This design was run with a modified .lib file in place of the original IHP SG13G2 PDK's. Gate delays, capacitances and power were changed (see the excerpt below), so these are not the results of the original IHP SG13G2. The PDK's .lef, .gds and wire RC files are unchanged.

==> src/rtl/sr_ctrl_pkg.sv <==
// Shared types and sizing helper for the SR latch command conditioner.
// Used by the per-channel debouncer and by the arbitration top level.
package sr_ctrl_pkg;

   typedef enum logic [1:0] {
      IDLE   = 2'd0,
      COUNT  = 2'd1,
      STABLE = 2'd2
   } deb_state_t;

   typedef enum logic [1:0] {
      NONE  = 2'd0,
      SET   = 2'd1,
      RESET = 2'd2
   } sr_cmd_t;

   // Bits needed to hold 0..max_val; never narrower than one bit.
   function automatic int cnt_width(input int max_val);
      return (max_val < 1) ? 1 : $clog2(max_val + 1);
   endfunction

endpackage

==> src/rtl/sr_debounce_chan.sv <==
// One request channel: 2-flop synchroniser, debounce FSM, debounced level
// and a registered single-cycle pulse on each 0->1 transition of that level.
module sr_debounce_chan
   import sr_ctrl_pkg::*;
#(
   parameter int DEBOUNCE_CYCLES = 16
) (
   input  logic clk,
   input  logic rst,
   input  logic raw_in,
   output logic rise
);

   localparam int CW = cnt_width(DEBOUNCE_CYCLES);
   localparam logic [CW-1:0] DEB_MAX = CW'(DEBOUNCE_CYCLES);

   logic          r_sync1;
   logic          r_sync2;
   logic          r_level;
   logic          r_level_d;
   logic          r_rise;
   deb_state_t    r_state;
   logic [CW-1:0] r_cnt;

   deb_state_t    w_state_next;
   logic [CW-1:0] w_cnt_next;
   logic          w_level_next;

   // The level flips on the cycle the counter reaches DEBOUNCE_CYCLES, not one later.
   always_comb begin
      w_state_next = r_state;
      w_cnt_next   = r_cnt;
      w_level_next = r_level;
      case (r_state)
         IDLE: begin
            if (r_sync2 != r_level) begin
               w_cnt_next = CW'(1);
               if (DEB_MAX == CW'(1)) begin
                  w_level_next = ~r_level;
                  w_state_next = STABLE;
               end else begin
                  w_state_next = COUNT;
               end
            end
         end
         COUNT: begin
            if (r_sync2 == r_level) begin
               w_cnt_next   = '0;
               w_state_next = IDLE;
            end else begin
               w_cnt_next = r_cnt + CW'(1);
               if (w_cnt_next == DEB_MAX) begin
                  w_level_next = ~r_level;
                  w_state_next = STABLE;
               end
            end
         end
         STABLE: begin
            w_cnt_next   = '0;
            w_state_next = IDLE;
         end
         default: begin
            w_cnt_next   = '0;
            w_state_next = IDLE;
         end
      endcase
   end

   always_ff @(posedge clk) begin
      if (rst) begin
         r_sync1   <= 1'b0;
         r_sync2   <= 1'b0;
         r_level   <= 1'b0;
         r_level_d <= 1'b0;
         r_rise    <= 1'b0;
         r_state   <= IDLE;
         r_cnt     <= '0;
      end else begin
         r_sync1   <= raw_in;
         r_sync2   <= r_sync1;
         r_level   <= w_level_next;
         r_level_d <= r_level;
         r_rise    <= r_level & ~r_level_d;
         r_state   <= w_state_next;
         r_cnt     <= w_cnt_next;
      end
   end

   assign rise = r_rise;

endmodule

==> src/rtl/sr_cmd_conditioner.sv <==
// Turns two bouncy asynchronous set/reset requests into single-cycle s/r/en
// commands for an enable-gated SR latch, rejecting conflicts and rate-limiting.
module sr_cmd_conditioner
   import sr_ctrl_pkg::*;
#(
   parameter int DEBOUNCE_CYCLES = 16,
   parameter int LOCKOUT_CYCLES  = 4
) (
   input  logic clk,
   input  logic rst,
   input  logic raw_set,
   input  logic raw_reset,
   output logic s,
   output logic r,
   output logic en,
   output logic conflict,
   output logic busy
);

   localparam int LW = cnt_width(LOCKOUT_CYCLES);
   localparam logic [LW-1:0] LOCK_LOAD = LW'(LOCKOUT_CYCLES);

   logic          w_rise_set;
   logic          w_rise_rst;
   sr_cmd_t       w_cmd;
   logic          w_conflict;

   logic          r_s;
   logic          r_r;
   logic          r_en;
   logic          r_conflict;
   logic [LW-1:0] r_lock;

   sr_debounce_chan #(.DEBOUNCE_CYCLES(DEBOUNCE_CYCLES)) u_chan_set (
      .clk    (clk),
      .rst    (rst),
      .raw_in (raw_set),
      .rise   (w_rise_set)
   );

   sr_debounce_chan #(.DEBOUNCE_CYCLES(DEBOUNCE_CYCLES)) u_chan_rst (
      .clk    (clk),
      .rst    (rst),
      .raw_in (raw_reset),
      .rise   (w_rise_rst)
   );

   // Conflict wins over lockout so a simultaneous pair is always reported.
   always_comb begin
      w_cmd      = NONE;
      w_conflict = 1'b0;
      if (w_rise_set && w_rise_rst) begin
         w_conflict = 1'b1;
      end else if (r_lock != '0) begin
         w_cmd = NONE;
      end else if (w_rise_set) begin
         w_cmd = SET;
      end else if (w_rise_rst) begin
         w_cmd = RESET;
      end
   end

   always_ff @(posedge clk) begin
      if (rst) begin
         r_s        <= 1'b0;
         r_r        <= 1'b0;
         r_en       <= 1'b0;
         r_conflict <= 1'b0;
         r_lock     <= '0;
      end else begin
         r_s        <= (w_cmd == SET);
         r_r        <= (w_cmd == RESET);
         r_en       <= (w_cmd != NONE);
         r_conflict <= w_conflict;
         if (w_cmd != NONE) begin
            r_lock <= LOCK_LOAD;
         end else if (r_lock != '0) begin
            r_lock <= r_lock - LW'(1);
         end
      end
   end

   assign s        = r_s;
   assign r        = r_r;
   assign en       = r_en;
   assign conflict = r_conflict;
   assign busy     = (r_lock != '0);

endmodule

==> config.mk <==
export PLATFORM = ihp-sg13g2
export DESIGN_NAME = sr_cmd_conditioner
export DESIGN_NICKNAME = d
export VERILOG_FILES = /design/src/rtl/sr_ctrl_pkg.sv /design/src/rtl/sr_debounce_chan.sv /design/src/rtl/sr_cmd_conditioner.sv
export SDC_FILE = /design/constraint.sdc
export NUM_CORES = 1
export LEC_CHECK = 0
export BUFFER_PORTS_ARGS = -buffer_cell sg13g2_buf_2
export CAP_MARGIN = 20
export CORE_MARGIN = 22
export CORE_UTILIZATION = 58
export DETAILED_ROUTE_END_ITERATION = 7
export LIB_FILES = /design/modified/sg13g2_stdcell_typ_1p20V_25C.lib
export PLACE_DENSITY = 0.8
export SLEW_MARGIN = 40
export SYNTH_ARGS = -nofsm -noshare
export SYNTH_HDL_FRONTEND = slang
export SYNTH_SLANG_ARGS = --single-unit
==> constraint.sdc <==
create_clock -name clk -period 1.1 [get_ports clk]
set_input_delay 0.11 -clock clk [delete_from_list [all_inputs] [get_ports clk]]
set_output_delay 0.11 -clock clk [all_outputs]
set_load 0.1 [all_outputs]
==> ihp-sg13g2_excerpts/config.mk <==
# Some lines of ihp-sg13g2/config.mk
# A value set with ?= is a default, which the design's own settings replace.
export DONT_USE_CELLS += \
sg13g2_lgcp_1 \
sg13g2_sighold \
sg13g2_slgcp_1 \
sg13g2_dfrbp_2
export IO_PLACER_V ?= Metal2
export IO_PLACER_H ?= Metal3
export MIN_ROUTING_LAYER    ?= Metal2
export MAX_ROUTING_LAYER    ?= Metal5
==> ihp-sg13g2_excerpts/tech.lef <==
# Some lines of ihp-sg13g2/lef/sg13g2_tech.lef
LAYER Metal1
  TYPE ROUTING ;
  DIRECTION HORIZONTAL ;
  PITCH 0.42 ;
  WIDTH 0.16 ;
END Metal1
LAYER Metal2
  TYPE ROUTING ;
  DIRECTION VERTICAL ;
  PITCH 0.48 ;
  WIDTH 0.20 ;
END Metal2
LAYER Metal3
  TYPE ROUTING ;
  DIRECTION HORIZONTAL ;
  PITCH 0.42 ;
  WIDTH 0.20 ;
END Metal3
LAYER Metal4
  TYPE ROUTING ;
  DIRECTION VERTICAL ;
  PITCH 0.48 ;
  WIDTH 0.20 ;
END Metal4
LAYER Metal5
  TYPE ROUTING ;
  DIRECTION HORIZONTAL ;
  PITCH 0.42 ;
  WIDTH 0.20 ;
END Metal5
# Some lines of ihp-sg13g2/lef/sg13g2_stdcell.lef
SITE CoreSite
  CLASS CORE ;
  SIZE 0.48 BY 3.78 ;
END CoreSite
==> ihp-sg13g2_excerpts/setRC.tcl <==
# Some lines of ihp-sg13g2/setRC.tcl
# kohm/um and pF/um, for estimates until the routed wires are extracted.
set_layer_rc -layer Metal2 -resistance 2.53519E-03 -capacitance 1.69121E-04
set_layer_rc -layer Metal3 -resistance 1.54329E-03 -capacitance 1.82832E-04
set_layer_rc -layer Metal4 -resistance 6.31424E-04 -capacitance 1.66454E-04
set_layer_rc -layer Metal5 -resistance 6.84051E-04 -capacitance 8.57431E-05
set_wire_rc -signal -resistance 2.07259E-03 -capacitance 1.73072E-04
set_wire_rc -clock -resistance 2.48603E-03 -capacitance 1.44812E-04
==> ihp-sg13g2_excerpts/modified/cells.lib <==
/* modified .lib (not the original values) */
/* An excerpt, not the whole library; the values are the modified ones that the flow read. It holds,
   for a selection of cell families, the type with the most instances after synthesis of run 1. It
   also covers part of the worst setup path after layout of run 1. Delay tables are given for some
   arcs of that path, cut to the rows and columns near its slews and loads. Where several tables fit
   an arc's edges, the slowest sets its delay; tables that set no delay on this path are left out.
   The other tables are samples, cut to their first index points. Other cells, attributes and tables
   are omitted. */
/* /design/modified/sg13g2_stdcell_typ_1p20V_25C.lib (modified) */
library (sg13g2_stdcell_typ_1p20V_25C) {
  delay_model : table_lookup;
  capacitive_load_unit (1,pf);
  leakage_power_unit : "1pW";
  time_unit : "1ns";
  voltage_unit : "1V";
  nom_voltage : 1.2;
  power_lut_template (POWER_7x7ds1) {
    variable_1 : input_transition_time;
    variable_2 : total_output_net_capacitance;
  }
  lu_table_template (TIMING_DELAY_7x7ds1) {
    variable_1 : input_net_transition;
    variable_2 : total_output_net_capacitance;
  }
  power_lut_template (passive_POWER_7x1ds1) {
    variable_1 : input_transition_time;
  }
  cell (sg13g2_a21oi_1) {
    area : 9.072;
    cell_leakage_power : 112.187;
    pin (Y) {
      direction : "output";
      function : "!((A1*A2)+B1)";
      timing () {
        related_pin : "A1";
        timing_sense : negative_unate;
        timing_type : combinational;
        cell_rise (TIMING_DELAY_7x7ds1) {
          index_1 ("0.0186, 0.0966");
          index_2 ("0.001, 0.0234");
          values ( \
            "0.0398737, 0.151898", \
            "0.0617506, 0.179488" \
          );
        }
      }
      internal_power () {
        related_pin : "B1";
        rise_power (POWER_7x7ds1) {
          index_1 ("0.0186, 0.0966");
          index_2 ("0.001, 0.0234");
          values ( \
            "0.00178587, 0.00214219", \
            "0.00173854, 0.00194401" \
          );
        }
      }
    }
    pin (A1) {
      direction : "input";
      capacitance : 0.00304406;
    }
    pin (A2) {
      direction : "input";
      capacitance : 0.00307998;
    }
    pin (B1) {
      direction : "input";
      capacitance : 0.00290707;
    }
  }
  cell (sg13g2_and3_1) {
    area : 12.7008;
    cell_leakage_power : 252.259;
    pin (X) {
      direction : "output";
      function : "(A*B*C)";
      timing () {
        related_pin : "A";
        timing_sense : positive_unate;
        timing_type : combinational;
        cell_rise (TIMING_DELAY_7x7ds1) {
          index_1 ("0.0186, 0.0966");
          index_2 ("0.001, 0.0234, 0.039");
          values ( \
            "0.0809104, 0.148957, 0.188524", \
            "0.10953, 0.178036, 0.217862" \
          );
        }
      }
    }
    pin (A) {
      direction : "input";
      capacitance : 0.00367679;
    }
    pin (B) {
      direction : "input";
      capacitance : 0.00364589;
    }
    pin (C) {
      direction : "input";
      capacitance : 0.0036576;
    }
  }
  cell (sg13g2_buf_1) {
    area : 7.2576;
    cell_leakage_power : 104.801;
    pin (X) {
      direction : "output";
      function : "A";
      timing () {
        related_pin : "A";
        timing_sense : positive_unate;
        timing_type : combinational;
        cell_rise (TIMING_DELAY_7x7ds1) {
          index_1 ("0.0186, 0.0966, 0.174");
          index_2 ("0.001, 0.0234, 0.039");
          values ( \
            "0.0407547, 0.0945583, 0.130291", \
            "0.0680389, 0.122367, 0.158157", \
            "0.0851062, 0.140039, 0.175761" \
          );
        }
      }
    }
    pin (A) {
      direction : "input";
      capacitance : 0.002535;
    }
  }
  cell (sg13g2_dfrbpq_1) {
    area : 48.9888;
    cell_leakage_power : 627.935;
    pin (Q) {
      direction : "output";
      function : "IQ";
      timing () {
        related_pin : "CLK";
        timing_sense : non_unate;
        timing_type : rising_edge;
        cell_rise (TIMING_DELAY_7x7ds1) {
          index_1 ("0.0186, 0.0966");
          index_2 ("0.001, 0.0234");
          values ( \
            "0.190701, 0.270298", \
            "0.236537, 0.316836" \
          );
        }
      }
    }
    pin (CLK) {
      direction : "input";
      capacitance : 0.00304665;
      internal_power () {
        rise_power (passive_POWER_7x1ds1) {
          index_1 ("0.0186, 0.0966");
          values ( \
            "0.0140294, 0.0135388" \
          );
        }
      }
    }
    pin (D) {
      direction : "input";
      capacitance : 0.00156158;
    }
    pin (RESET_B) {
      direction : "input";
      capacitance : 0.00559533;
    }
    ff (IQ,IQN) {
      clear : "RESET_B'";
      clocked_on : "CLK";
      next_state : "D";
    }
  }
  cell (sg13g2_inv_1) {
    area : 5.4432;
    cell_leakage_power : 68.0435;
    pin (Y) {
      direction : "output";
      function : "!(A)";
      timing () {
        related_pin : "A";
        timing_sense : negative_unate;
        timing_type : combinational;
        cell_rise (TIMING_DELAY_7x7ds1) {
          index_1 ("0.0186, 0.0966, 0.174");
          index_2 ("0.001, 0.0234");
          values ( \
            "0.0187139, 0.0772562", \
            "0.0362484, 0.115915", \
            "0.045008, 0.146537" \
          );
        }
      }
    }
    pin (A) {
      direction : "input";
      capacitance : 0.00312552;
    }
  }
  cell (sg13g2_mux2_1) {
    area : 18.144;
    cell_leakage_power : 426.166;
    pin (X) {
      direction : "output";
      function : "(!S*A0)+(S*A1)";
      timing () {
        related_pin : "S";
        timing_sense : negative_unate;
        timing_type : combinational;
        when : "(A0 * !A1)";
        cell_fall (TIMING_DELAY_7x7ds1) {
          index_1 ("0.0186, 0.0966, 0.174, 0.3294");
          index_2 ("0.001, 0.0234");
          values ( \
            "0.166328, 0.245621", \
            "0.20639, 0.285596", \
            "0.231919, 0.310984", \
            "0.268538, 0.347716" \
          );
        }
      }
    }
    pin (A0) {
      direction : "input";
      capacitance : 0.00325324;
    }
    pin (A1) {
      direction : "input";
      capacitance : 0.00337499;
    }
    pin (S) {
      direction : "input";
      capacitance : 0.00590886;
    }
  }
  cell (sg13g2_nand2b_1) {
    area : 9.072;
    cell_leakage_power : 156.914;
    pin (Y) {
      direction : "output";
      function : "!(!A_N*B)";
    }
    pin (A_N) {
      direction : "input";
      capacitance : 0.00248882;
    }
    pin (B) {
      direction : "input";
      capacitance : 0.00335816;
    }
  }
  cell (sg13g2_nand4_1) {
    area : 10.8864;
    pin (Y) {
      direction : "output";
      function : "!(A*B*C*D)";
      timing () {
        related_pin : "C";
        timing_sense : negative_unate;
        timing_type : combinational;
        cell_fall (TIMING_DELAY_7x7ds1) {
          index_1 ("0.0966, 0.174, 0.3294");
          index_2 ("0.001, 0.0234, 0.039");
          values ( \
            "0.132098, 0.361749, 0.516633", \
            "0.154681, 0.394594, 0.550353", \
            "0.188039, 0.453589, 0.614321" \
          );
        }
      }
    }
    pin (A) {
      direction : "input";
      capacitance : 0.00318684;
    }
    pin (B) {
      direction : "input";
      capacitance : 0.00334148;
    }
    pin (C) {
      direction : "input";
      capacitance : 0.00336227;
    }
    pin (D) {
      direction : "input";
      capacitance : 0.00332927;
    }
  }
  cell (sg13g2_nor3_1) {
    area : 9.072;
    cell_leakage_power : 176.856;
    pin (Y) {
      direction : "output";
      function : "!(A+B+C)";
      internal_power () {
        related_pin : "C";
        rise_power (POWER_7x7ds1) {
          index_1 ("0.0186, 0.0966, 0.174");
          index_2 ("0.001, 0.0234, 0.039");
          values ( \
            "0.00300453, 0.00333503, 0.00332852", \
            "0.00286799, 0.00311804, 0.0031333", \
            "0.00298711, 0.00306164, 0.00307748" \
          );
        }
      }
    }
    pin (A) {
      direction : "input";
      capacitance : 0.00301098;
    }
    pin (B) {
      direction : "input";
      capacitance : 0.00302226;
    }
    pin (C) {
      direction : "input";
      capacitance : 0.00289876;
    }
  }
  cell (sg13g2_nor4_2) {
    area : 21.7728;
    pin (Y) {
      direction : "output";
      function : "!(A+B+C+D)";
      timing () {
        related_pin : "D";
        timing_sense : negative_unate;
        timing_type : combinational;
        cell_rise (TIMING_DELAY_7x7ds1) {
          index_1 ("0.174, 0.3294");
          index_2 ("0.001, 0.0468");
          values ( \
            "0.0908367, 0.341767", \
            "0.112586, 0.391839" \
          );
        }
      }
    }
    pin (A) {
      direction : "input";
      capacitance : 0.00575888;
    }
    pin (B) {
      direction : "input";
      capacitance : 0.00571716;
    }
    pin (C) {
      direction : "input";
      capacitance : 0.00567206;
    }
    pin (D) {
      direction : "input";
      capacitance : 0.00553397;
    }
  }
  cell (sg13g2_o21ai_1) {
    area : 9.072;
    cell_leakage_power : 162.099;
    pin (Y) {
      direction : "output";
      function : "!((A1+A2)*B1)";
      timing () {
        related_pin : "A1";
        timing_sense : negative_unate;
        timing_type : combinational;
        cell_rise (TIMING_DELAY_7x7ds1) {
          index_1 ("0.0186, 0.0966, 0.174");
          index_2 ("0.001, 0.0234, 0.039");
          values ( \
            "0.0588205, 0.196792, 0.291266", \
            "0.0839065, 0.225308, 0.320031", \
            "0.100218, 0.249713, 0.344783" \
          );
        }
      }
    }
    pin (A1) {
      direction : "input";
      capacitance : 0.00414701;
    }
    pin (A2) {
      direction : "input";
      capacitance : 0.00410894;
    }
    pin (B1) {
      direction : "input";
      capacitance : 0.00394784;
    }
  }
  cell (sg13g2_or3_2) {
    area : 14.5152;
    cell_leakage_power : 264.097;
    pin (X) {
      direction : "output";
      function : "(A+B+C)";
      timing () {
        related_pin : "A";
        timing_sense : positive_unate;
        timing_type : combinational;
        cell_rise (TIMING_DELAY_7x7ds1) {
          index_1 ("0.0186, 0.0966");
          index_2 ("0.001, 0.0468");
          values ( \
            "0.0953199, 0.189601", \
            "0.151354, 0.24654" \
          );
        }
      }
    }
    pin (A) {
      direction : "input";
      capacitance : 0.00271497;
    }
    pin (B) {
      direction : "input";
      capacitance : 0.00264762;
    }
    pin (C) {
      direction : "input";
      capacitance : 0.00251655;
    }
  }
  cell (sg13g2_tiehi) {
    area : 7.2576;
    cell_leakage_power : 91.7444;
    pin (L_HI) {
      direction : "output";
      function : "1";
    }
  }
  cell (sg13g2_xnor2_1) {
    area : 14.5152;
    cell_leakage_power : 360.319;
    pin (Y) {
      direction : "output";
      function : "!(A^B)";
      timing () {
        related_pin : "A";
        timing_sense : non_unate;
        timing_type : combinational;
        cell_rise (TIMING_DELAY_7x7ds1) {
          index_1 ("0.0186, 0.0966");
          index_2 ("0.001, 0.0234, 0.039");
          values ( \
            "0.0745227, 0.255389, 0.378595", \
            "0.112255, 0.299459, 0.423164" \
          );
        }
      }
    }
    pin (A) {
      direction : "input";
      capacitance : 0.00792672;
    }
    pin (B) {
      direction : "input";
      capacitance : 0.00717452;
    }
  }
}
The following results are with the modified .lib, not the original.
# == Yosys cells after proc, flatten, opt, wreduce, memory -nomap -nowiden ==
# Index checks and enable logic that the tools add are counted.
# totals
regBits,31
input_bits,4
word_cells,77
# classes
n_addsub,3
eq_ne,14
mux,21
bitwise_logic,8
reduce_logical,11
# ops
op,count
$mux 2,10
$mux 5,4
$pmux 5 s2,2
$add 5x1->5 const B,2
$eq 5x5->1 const B,2
$pmux 2 s2,2
$eq 2x1->1 const B,3
$mux 3,2
$ne 3x1->1 const B,2
$not 1->1,6
$reduce_and 3->1,2
$logic_not 2->1,2
$ne 2x1->1 const B,2
$reduce_and 2->1,2
$reduce_bool 2->1,2
$reduce_bool 3->1,1
$sub 3x1->3 const B,1
$and 1x1->1,2
$eq 1x1->1,2
$eq 2x2->1 const B,1
$ne 1x1->1,2
$reduce_or 2->1,1
$logic_and 1x1->1,1
$mux 1,1

# == Longest topological paths before layout ==
# Gate-level depths: netlist of run 1.
# logic_depth
ltp_word,6
depth_mapped,4

# == Modules after synthesis ==
# Synthesis of run 1 repeated with hierarchy kept, for this count alone.
# unflattened
cells_unflattened,128
area_unflattened_um2,2463.7
# modules_own_cells
mod,n_inst,cells_per_inst,area_each_um2,seq_area_each_um2
sr_debounce_chan,2,51,977.8,587.9
sr_cmd_conditioner,1,26,508.0,342.9

# == Worst setup path after synthesis of run 1 ==
# No wires, ideal clock.
# synth_timing
kind,reg-to-reg
start,reg u_chan_rst.r_cnt[0]
end,reg u_chan_rst.r_level
arrival_time_ns,0.901
required_ns,0.954
slack_ns,0.053
path_stages_with_launch,5
path_buffers,0
path_cell_list,dfrbpq_1 nand4_1 nor4_1 mux2_1 nor2b_1
# synth_between
elab_chain_len,3
# synth_rtl
element,line,text
"start, declared",sr_debounce_chan.sv:23,logic [CW-1:0] r_cnt;
"start signal, assigned",sr_debounce_chan.sv:85,r_cnt <= w_cnt_next;
$add 5x1->5,sr_debounce_chan.sv:51,w_cnt_next = r_cnt + CW'(1);
$eq 5x5->1,sr_debounce_chan.sv:52,if (w_cnt_next == DEB_MAX) begin
$reduce_and 3->1 (no line),n/a,
"end signal, assigned",sr_debounce_chan.sv:81,r_level <= w_level_next;
"end, declared",sr_debounce_chan.sv:19,logic r_level;
# Every way passes these cells.
# A chain may end at the register's enable or synchronous reset.

# == Worst setup path after layout of run 1 ==
# layout_timing
start,reg u_chan_rst.r_cnt[2]
end,reg u_chan_rst.r_level
# The elaborated chain is that of the path after synthesis.

# == The excerpt's cells in the synthesized netlist of run 1 ==
# synth_cells_by_type
cell_type,count,total_area_um2
dfrbpq_1,31,1518.7
nor3_1,15,136.1
a21oi_1,9,81.6
inv_1,8,43.5
o21ai_1,7,63.5
xnor2_1,5,72.6
nand2b_1,5,45.4
buf_1,3,21.8
mux2_1,2,36.3
and3_1,2,25.4
nor4_2,1,21.8
or3_2,1,14.5
nand4_1,1,10.9
tiehi,1,7.3
other types (16),40,388.2
all cells,131,2487.5

# == Worst setup path after layout of run 1, arc by arc ==
# Extracted parasitics: loads include the wires, and delays are computed at the effective capacitance, not at the whole load.
# layout_path_start
kind,reg-to-reg
launch_clk_at_ns,0.1839
# layout_arcs
cell_type,pins,edge_in_out,input_wire_delay_ns,in_slew_ns,fanout,output_load_pF,arc_delay_ns
dfrbpq_1,CLK->Q,rise->rise,0.0000,0.0385,4,0.0190,0.2665
nand4_1,C->Y,rise->fall,0.0001,0.1034,2,0.0136,0.2634
nor4_2,D->Y,fall->rise,0.0002,0.2311,1,0.0098,0.1489
mux2_1,S->X,rise->fall,0.0002,0.1420,1,0.0027,0.2274
nor2b_1,B_N->Y,fall->fall,0.0000,0.0433,1,0.0022,0.0629
# layout_capture
arrival_time_ns,1.1536
required_ns,1.1520
slack_ns,-0.0016

The following results are with the modified .lib, not the original.
==> impl_results.md, run 1 <==
* Metal2 WL at 1991 um
* H-tree depth at 3
* Via density at 5.426
* Worst r2r src: u_chan_rst.r_cnt[2]
* Number of filler cells placed in the layout at 198
* Worst setup margin at -1.598 ps
* Mapped Area at 2488 um2
* Slew Limit Fails at 0
* Status: complete, but fails checks
* Total negative slack at -1.598 ps
* Post-route ant nets at 0
* Die area at 11990 um2
* Failing checks: setup timing
* Die extent in x at 109.5 um
* Crit path time final at 1102 ps
* HP Class: in -> reg
* Tapcell count at 0
* Pin count of the biggest net entering global routing at 9
* Initial Utilization at 59.30%
* Height of the chip at 109.5 um
* CTS max path bufs at 2
* Post-synthesis sequential area ratio at 61.05%
* Synth top area cells: dfrbpq_1 61%, nor3_1 5.5%, nor2b_1 3.6%
* Area of the core at 4195 um2
* Worst R2R Setup Slack at -2 ps
* Wire length on Metal3 at 1445 um
* Vias post-DR at 1031
* Initial antenna violation count at 0
* Cell taking the most area after synthesis: dfrbpq_1
* Seq cells post-synth at 31
* Critical path peak fanout at 4
* Sink Count at 31
* Clock slew at reported path FFs at 40 ps
* GRT Util Overall at 4.584%
* Tcrit/Tclk final at 100.1%
* Largest stage delay on the critical path at 270 ps
* PD cells at 800.5 nW/um2
* Clock latency on the worst-skew pair at 190 ps
* DR WL/cell at 18.96 um
* Cells after Synth at 131
* Share of cells above drive strength 1 at 13.16%
* Top Ports at 9
* Peak Freq at 0.9078 GHz
* N_diodes at 0
* Leak pwr at 132.3 nW
* Detailed placement HPWL at 2657 um
* Final Hold Viols at 0
* First-pass GRT wire length at 5918 um
* Buffers added on ports at 8
* Final setup vio count at 1
* Critical Path Start Type: flop
* Max-fanout violation count at 0
* Worst hold slack at 57.93 ps
* Post-route DRC at 0
* Post-synth top area share at 61.05%
* Least-Margin Pin Slew at 236.5 ps
* Root Buffer: buf_2
* Pre-CTS WS at 12.59 ps
* CP max-delay cell: dfrbpq_1
* Worst R2R Path Depth at 4
* First-pass DRT Iterations at 4
* Min-Delay Endpoint: u_chan_set.r_sync1
* Crit path required time at 1150 ps
* Final layout net count at 195
* Yosys cell types at 30
* Num rows at 17
* Critical path arrival at 1150 ps
* Total CTS buffers at 9
* Clock skew at 3.276 ps
* Critical setup path kind: reg -> reg
* CP cell instances: nand4_1, nor4_2, mux2_1, nor2b_1
* Maxcap violations at 0
* Maximum vdd ir drop at 0.006637 V
* Overall power at 2.376 mW
* Iter 0 DRT Violations at 50
* Final wirelength at 3603 um
* Hold Path Depth at 2
* Hold Path Origin: raw_set
* Relative slew slack at 90.57%
* R2r endpoint: u_chan_rst.r_level
* Gpl congestion at 0.4942
* WL Metal4 at 165 um
* Hold_buf cts at 0
* Crit end category: flop
* Commonest non-fill, non-tap cells in the layout: 31 x dfrbpq_1, 31 x tiehi, 18 x buf_2
* Syn Area/Cell at 18.99 um2
* Vias in the first global route at 1000
* CTS tree: built
* Grt total ovfl at 0
* Synth Warn # at 1
* Layout area overhead at 19.33%
[Yosys cell counts (all sizes together)]
cell	n
nand3	1
dfrbpq	31
and2	1
nor2b	10
nand4	1
nand2	5
nor4	3
and3	2
or4	1
a21oi	9
nor2	10
tiehi	1
inv	8
xnor2	5
or3	1
xor2	2
o21ai	7
nand3b	2
a221oi	1
a21o	1
a22oi	2
nor3	15
buf	3
mux2	2
or2	1
nand2b	5
and4	1
[cells by family after synthesis]
logic type,share of synthesized area [%]
AO/OA/AOI/OAI,7.802
XOR/XNOR,4.085
buffers and inverters,2.626
flip-flops,61.05
multiplexers,1.459
other,0.2918
AND/OR/NAND/NOR,22.68
[per-stage QoR]
step,instances,area [um2],util (%)
2_1_floorplan,161,2705,-
3_3_place_gp,177,2836,67.60
3_5_place_dp,177,2836,67.60
4_1_cts,187,2923,69.68
5_1_grt,190,2968,70.76
6_report,190,2968,70.76
[how the worst max path moves through the flow]
stage | slack [ps] | to | from
after floorplan | 50 | u_chan_rst.r_level | u_chan_rst.r_cnt[0]
after global placement | 70 | u_chan_rst.r_cnt[4] | u_chan_rst.r_level
after detailed placement | 10 | u_chan_rst.r_level | u_chan_rst.r_cnt[3]
after CTS | -7 | u_chan_rst.r_level | u_chan_rst.r_cnt[2]
after global routing | -30 | u_chan_rst.r_level | u_chan_rst.r_cnt[2]
final | -2 | u_chan_rst.r_level | u_chan_rst.r_cnt[2]
[repair_timing]
item / 4_1_cts / 5_1_grt
setup buffers: 0 / 3
pin swaps: 2 / 2
resized for setup: 0 / 3
setup endpoints to repair: 3 / 8
[sequential cells by signal, summed over array words and instances, names as in the netlist, 2 cells and up]
register	cells
u_chan_set.r_state	2
r_lock	3
u_chan_rst.r_cnt	5
u_chan_rst.r_state	2
u_chan_set.r_cnt	5
[layout make-up]
cell class                      instances  area [um2]  area share (%)
Multi-Input combinational cell         88       918.1           30.93
Inverter                                8       43.55           1.467
Clock inverter                          1       5.443          0.1834
Clock buffer                            9       81.65           2.751
Tie cell                               31       225.0           7.579
Timing Repair Buffer                   22       176.0           5.929
Sequential cell                        31        1519           51.16
[report_power, final]
group | total, mW | switching (mW) | internal [mW]
clock | 0.365 | 0.245 | 0.120
sequential | 1.95 | 0.00481 | 1.95
combinational | 0.0565 | 0.0409 | 0.0155
[worst max-delay path: cells and delay by family, from the launching register on]
kind | cells | cell delay (ps)
DFF | 1 | 270
muxes | 1 | 230
and+or+nand+nor | 3 | 470
[metal layers]
metal | share of wire [%] | track usage (%)
Metal2 | 55 | 12.48
Metal3 | 40 | 6.633
Metal4 | 4.6 | 0
Metal5 | 0 | 0
No activity file was read; power rests on OpenSTA's default activity.
==> inputs of run 2 (changes only) <==
--- a/config.mk
+++ b/config.mk
@@ -11,8 +11,9 @@
 export CORE_UTILIZATION = 58
 export DETAILED_ROUTE_END_ITERATION = 7
 export LIB_FILES = /design/modified/sg13g2_stdcell_typ_1p20V_25C.lib
-export PLACE_DENSITY = 0.8
-export SLEW_MARGIN = 40
+export PLACE_DENSITY = 0.81
+export SKIP_CTS_REPAIR_TIMING = 1
+export SLEW_MARGIN = 20
 export SYNTH_ARGS = -nofsm -noshare
 export SYNTH_HDL_FRONTEND = slang
 export SYNTH_SLANG_ARGS = --single-unit
The following results are with the modified .lib, not the original.
==> impl_results.md, run 2 (same netlist as run 1, synthesis figures left out) <==
* Commonest non-fill, non-tap cells in the layout: 31 x dfrbpq_1, 31 x tiehi, 17 x buf_2
* Overall power at 2.384 mW
* Gpl congestion at 0.4982
* Total CTS buffers at 9
* R2r endpoint: u_chan_rst.r_level
* Pin count of the biggest net entering global routing at 9
* N_diodes at 0
* Tapcell count at 0
* Crit end category: flop
* Die extent in x at 109.5 um
* CTS max path bufs at 2
* Min-Delay Endpoint: u_chan_set.r_sync1
* Grt total ovfl at 0
* Worst R2R Setup Slack at 50 ps
* Peak Freq at 0.9497 GHz
* Critical path peak fanout at 4
* First-pass GRT wire length at 5716 um
* H-tree depth at 3
* Regs by FF count: u_chan_rst.r_cnt x5, u_chan_set.r_cnt x5, r_lock x3
* PD cells at 801.5 nW/um2
* Area of the core at 4195 um2
* Dpl cells at 179
* Relative slew slack at 90.35%
* Least-Margin Pin Slew at 241.9 ps
* Worst R2R Path Depth at 4
* Root Buffer: buf_2
* Clock skew at 5.273 ps
* Buffers added on ports at 8
* Via density at 5.335
* Critical Path Start Type: flop
* Layout area overhead at 19.55%
* Critical path arrival at 1110 ps
* Iter 0 DRT Violations at 67
* Vias in the first global route at 1015
* CP cell instances: nand4_1, nor4_2, mux2_1, nor2b_1
* Detailed placement HPWL at 2658 um
* Maxcap violations at 0
* First-pass DRT Iterations at 4
* Final setup vio count at 0
* CP max-delay cell: dfrbpq_1
* Initial antenna violation count at 0
* GRT Util Overall at 4.430%
* HP Class: in -> reg
* Maximum vdd ir drop at 0.005052 V
* Final layout net count at 196
* Die area at 11990 um2
* Top Ports at 9
* Sink Count at 31
* Non-filler instance count after layout at 191
* Final Hold Viols at 0
* Largest stage delay on the critical path at 270 ps
* Worst Path Buf+Inv at 0
* Post-route DRC at 0
* Worst r2r src: u_chan_rst.r_cnt[2]
* Clock slew at reported path FFs at 50 ps
* Max-fanout violation count at 0
* Height of the chip at 109.5 um
* Tcrit/Tclk final at 95.72%
* Clock latency on the worst-skew pair at 190 ps
* Post-route ant nets at 0
* Initial Utilization at 59.30%
* Final wirelength at 3498 um
* Hold Path Depth at 2
* CTS tree: built
* Slew Limit Fails at 0
* Crit path time final at 1053 ps
* DR WL/cell at 18.31 um
* Critical setup path kind: reg -> reg
* Delay-heaviest family, CP: simple AND/OR/NAND/NOR gates
* Num rows at 17
* Crit path required time at 1150 ps
* Hold Path Origin: raw_set
* Share of cells above drive strength 1 at 12.57%
* Leak pwr at 126.1 nW
* Vias post-DR at 1019
* Status: finished clean
-- run 2: cell count changes in the layout (fill, tap and decap cells not counted) --
cell	before	now
buf_2	18	17
buf_1	13	15
-- run 2: report_power, final --
group / switching (mW) / internal, mW
logic: 0.0403 / 0.0144
registers: 0.00476 / 1.95
clock network: 0.255 / 0.120
total: 0.300 / 2.08
-- run 2: metal layers --
layer / vias up / wire [um] / global-route usage [%]
Metal5: - / 0 / 0
Metal4: 0 / 135 / 0
Metal3: 28 / 1370 / 6.336
Metal2: 429 / 1993 / 12.16
Metal1: 562 / - / -
-- run 2: cell type report --
class	instances	area, um2
flip-flops and latches	31	1519
fillers	205	1221
multi-input cells	88	918.1
tie cells	31	225.0
repair buffers	23	181.4
clock buffers	9	81.65
inverters	8	43.55
clock inverters	1	5.443
-- run 2: through the flow --
stage	utilization, %	area, um2	TNS (ps)	hold slack [ps]	setup WS [ps]
finish	70.89	2974	0	65.12	47.06
global route	70.89	2974	-2.886	28.64	-2.886
CTS	70.03	2938	0	52.74	32.41
detailed placement	67.95	2850	0	256.1	48.13
global placement	67.95	2850	0	252.4	92.87
floorplan	-	2705	0	183.5	52.87
-- run 2: worst max path at each step --
stage / startpoint / endpoint / cells after the start / slack (ps)
floorplan: u_chan_rst.r_cnt[0] / u_chan_rst.r_level / 4 / 50
global placement: u_chan_rst.r_cnt[2] / u_chan_rst.r_level / 4 / 90
detailed placement: u_chan_rst.r_cnt[2] / u_chan_rst.r_level / 4 / 50
CTS: u_chan_rst.r_cnt[2] / u_chan_rst.r_level / 4 / 30
global route: u_chan_rst.r_cnt[2] / u_chan_rst.r_level / 4 / -3
finish: u_chan_rst.r_cnt[2] / u_chan_rst.r_level / 4 / 50
==> inputs of run 3 (changes only) <==
==> constraint.sdc (replaced) <==
create_clock -name clk -period 1.2 [get_ports clk]
set_input_delay 0.12 -clock clk [delete_from_list [all_inputs] [get_ports clk]]
set_output_delay 0.12 -clock clk [all_outputs]
set_load 0.1 [all_outputs]
The following results are with the modified .lib, not the original.
==> impl_results.md, run 3 (same netlist as run 1, synthesis figures left out) <==
* CTS max path bufs at 2
* Critical path peak fanout at 5
* Final wirelength at 3515 um
* Sink Count at 31
* Height of the chip at 109.5 um
* Vias in the first global route at 963
* Critical setup path kind: reg -> reg
* Die area at 11990 um2
* Buffers added on ports at 8
* Clock latency on the worst-skew pair at 190 ps
* Final core occ at 69.38%
* Final Hold Viols at 0
* Total CTS buffers at 9
* HP Class: in -> reg
* PD cells at 749.2 nW/um2
* Worst hold slack at 68.84 ps
* Slew Limit Fails at 0
* Tcrit/Tclk final at 92.96%
* Post-route ant nets at 0
* Relative slew slack at 89.31%
* Wire length on Metal3 at 1299 um
* Root Buffer: buf_2
* Largest stage delay on the critical path at 300 ps
* Crit path time final at 1116 ps
* Final layout net count at 189
* Area of the core at 4195 um2
* RSZ-0062 raised after global routing: false
* Num rows at 17
* Share of cells above drive strength 1 at 12.50%
* Int Pwr at 1.910 mW
* Initial Utilization at 59.30%
* Gpl congestion at 0.4988
* CP cell instances: xnor2_1, nor2_2, nand2_2, mux2_1
* Comb power frac at 2.3%
* Status: finished clean
* Top Ports at 9
* Crit path required time at 1250 ps
* DR WL/cell at 19.10 um
* Flop pwr share at 82.2%
* Post-route DRC at 0
* H-tree depth at 3
* CP max-delay cell: dfrbpq_1
* WL Metal4 at 81 um
* Grt total ovfl at 0
* Least-Margin Pin Slew at 268.1 ps
* Number of filler cells placed in the layout at 206
* Worst setup margin at 84.47 ps
* Initial antenna violation count at 0
* First-pass GRT wire length at 5810 um
* Clock skew at 8.290 ps
* GRT Util Overall at 4.576%
* Via density at 5.418
* Switching power at 270.0 uW
* N_diodes at 0
* Layout area overhead at 17.00%
* First-pass DRT Iterations at 4
* Final setup vio count at 0
* Dpl cells at 172
* Detailed placement HPWL at 2667 um
* Tapcell count at 0
* Peak Freq at 0.8964 GHz
* Die extent in x at 109.5 um
* Commonest non-fill, non-tap cells in the layout: 31 x dfrbpq_1, 31 x tiehi, 18 x buf_2
* Total negative slack at 0 ps
* Clock share of power at 15.5%
* Critical Path Start Type: flop
* Pin count of the biggest net entering global routing at 9
* Crit end category: flop
* Iter 0 DRT Violations at 65
* CTS tree: built
* Vias post-DR at 997
* Regs by FF count: u_chan_rst.r_cnt x5, u_chan_set.r_cnt x5, r_lock x3
* Max-fanout violation count at 0
* Maximum vdd ir drop at 0.003674 V
* Metal2 WL at 2135 um
* Pre-CTS WS at 68.14 ps
* Clock slew at reported path FFs at 40 ps
* Non-filler instance count after layout at 184
* Sw Share at 12.38%
* Maxcap violations at 0
* Leak pwr at 135.2 nW
* Critical path arrival at 1160 ps
run 3: power by group through the flow:
stage	Combinational [mW]	Sequential (mW)	Clock, mW
after floorplan	0.0328	1.81	0
after global placement	0.0440	1.81	0
after detailed placement	0.0455	1.81	0
after CTS	0.0457	1.79	0.352
after global routing	0.0566	1.79	0.396
final	0.0495	1.79	0.339
run 3: final timing paths:
check,end,start,depth (start not counted),slack (ps)
max,u_chan_set.r_level,u_chan_set.r_level,4,80
min,u_chan_set.r_sync1,raw_set,2,70
max reg2reg,u_chan_set.r_level,u_chan_set.r_level,4,80
min reg2reg,u_chan_rst.rise,u_chan_rst.r_level_d,1,280
run 3: final cells by class:
class	count	area [um2]	share of cell area [%]
Clock buffer	9	81.65	2.805
Clock inverter	1	5.443	0.1870
Inverter	8	43.55	1.496
Multi-Input combinational cell	88	903.6	31.05
Sequential cell	31	1519	52.18
Tie cell	31	225.0	7.731
Timing Repair Buffer	16	132.5	4.551
run 3: layer usage:
metal   vias up  share of wire [%]  GRT usage, %
Metal2      420                 61         13.37
Metal5        -                  0             0
Metal1      551                  -             -
Metal3       26                 37         5.949
Metal4        0                2.3             0
run 3: through the flow:
stage,cell area (um2),total power [mW]
after detailed placement,2800,1.859
after floorplan,2705,1.847
final,2910,2.180
after global placement,2800,1.857
after global routing,2910,2.241
after CTS,2887,2.189
run 3: worst max-delay path, delay by kind of cell (launching register included):
kind / cells / cell delay, ps
AND/OR/NAND/NOR: 2 / 260
XOR/XNOR: 1 / 230
flip-flops: 1 / 300
multiplexers: 1 / 180
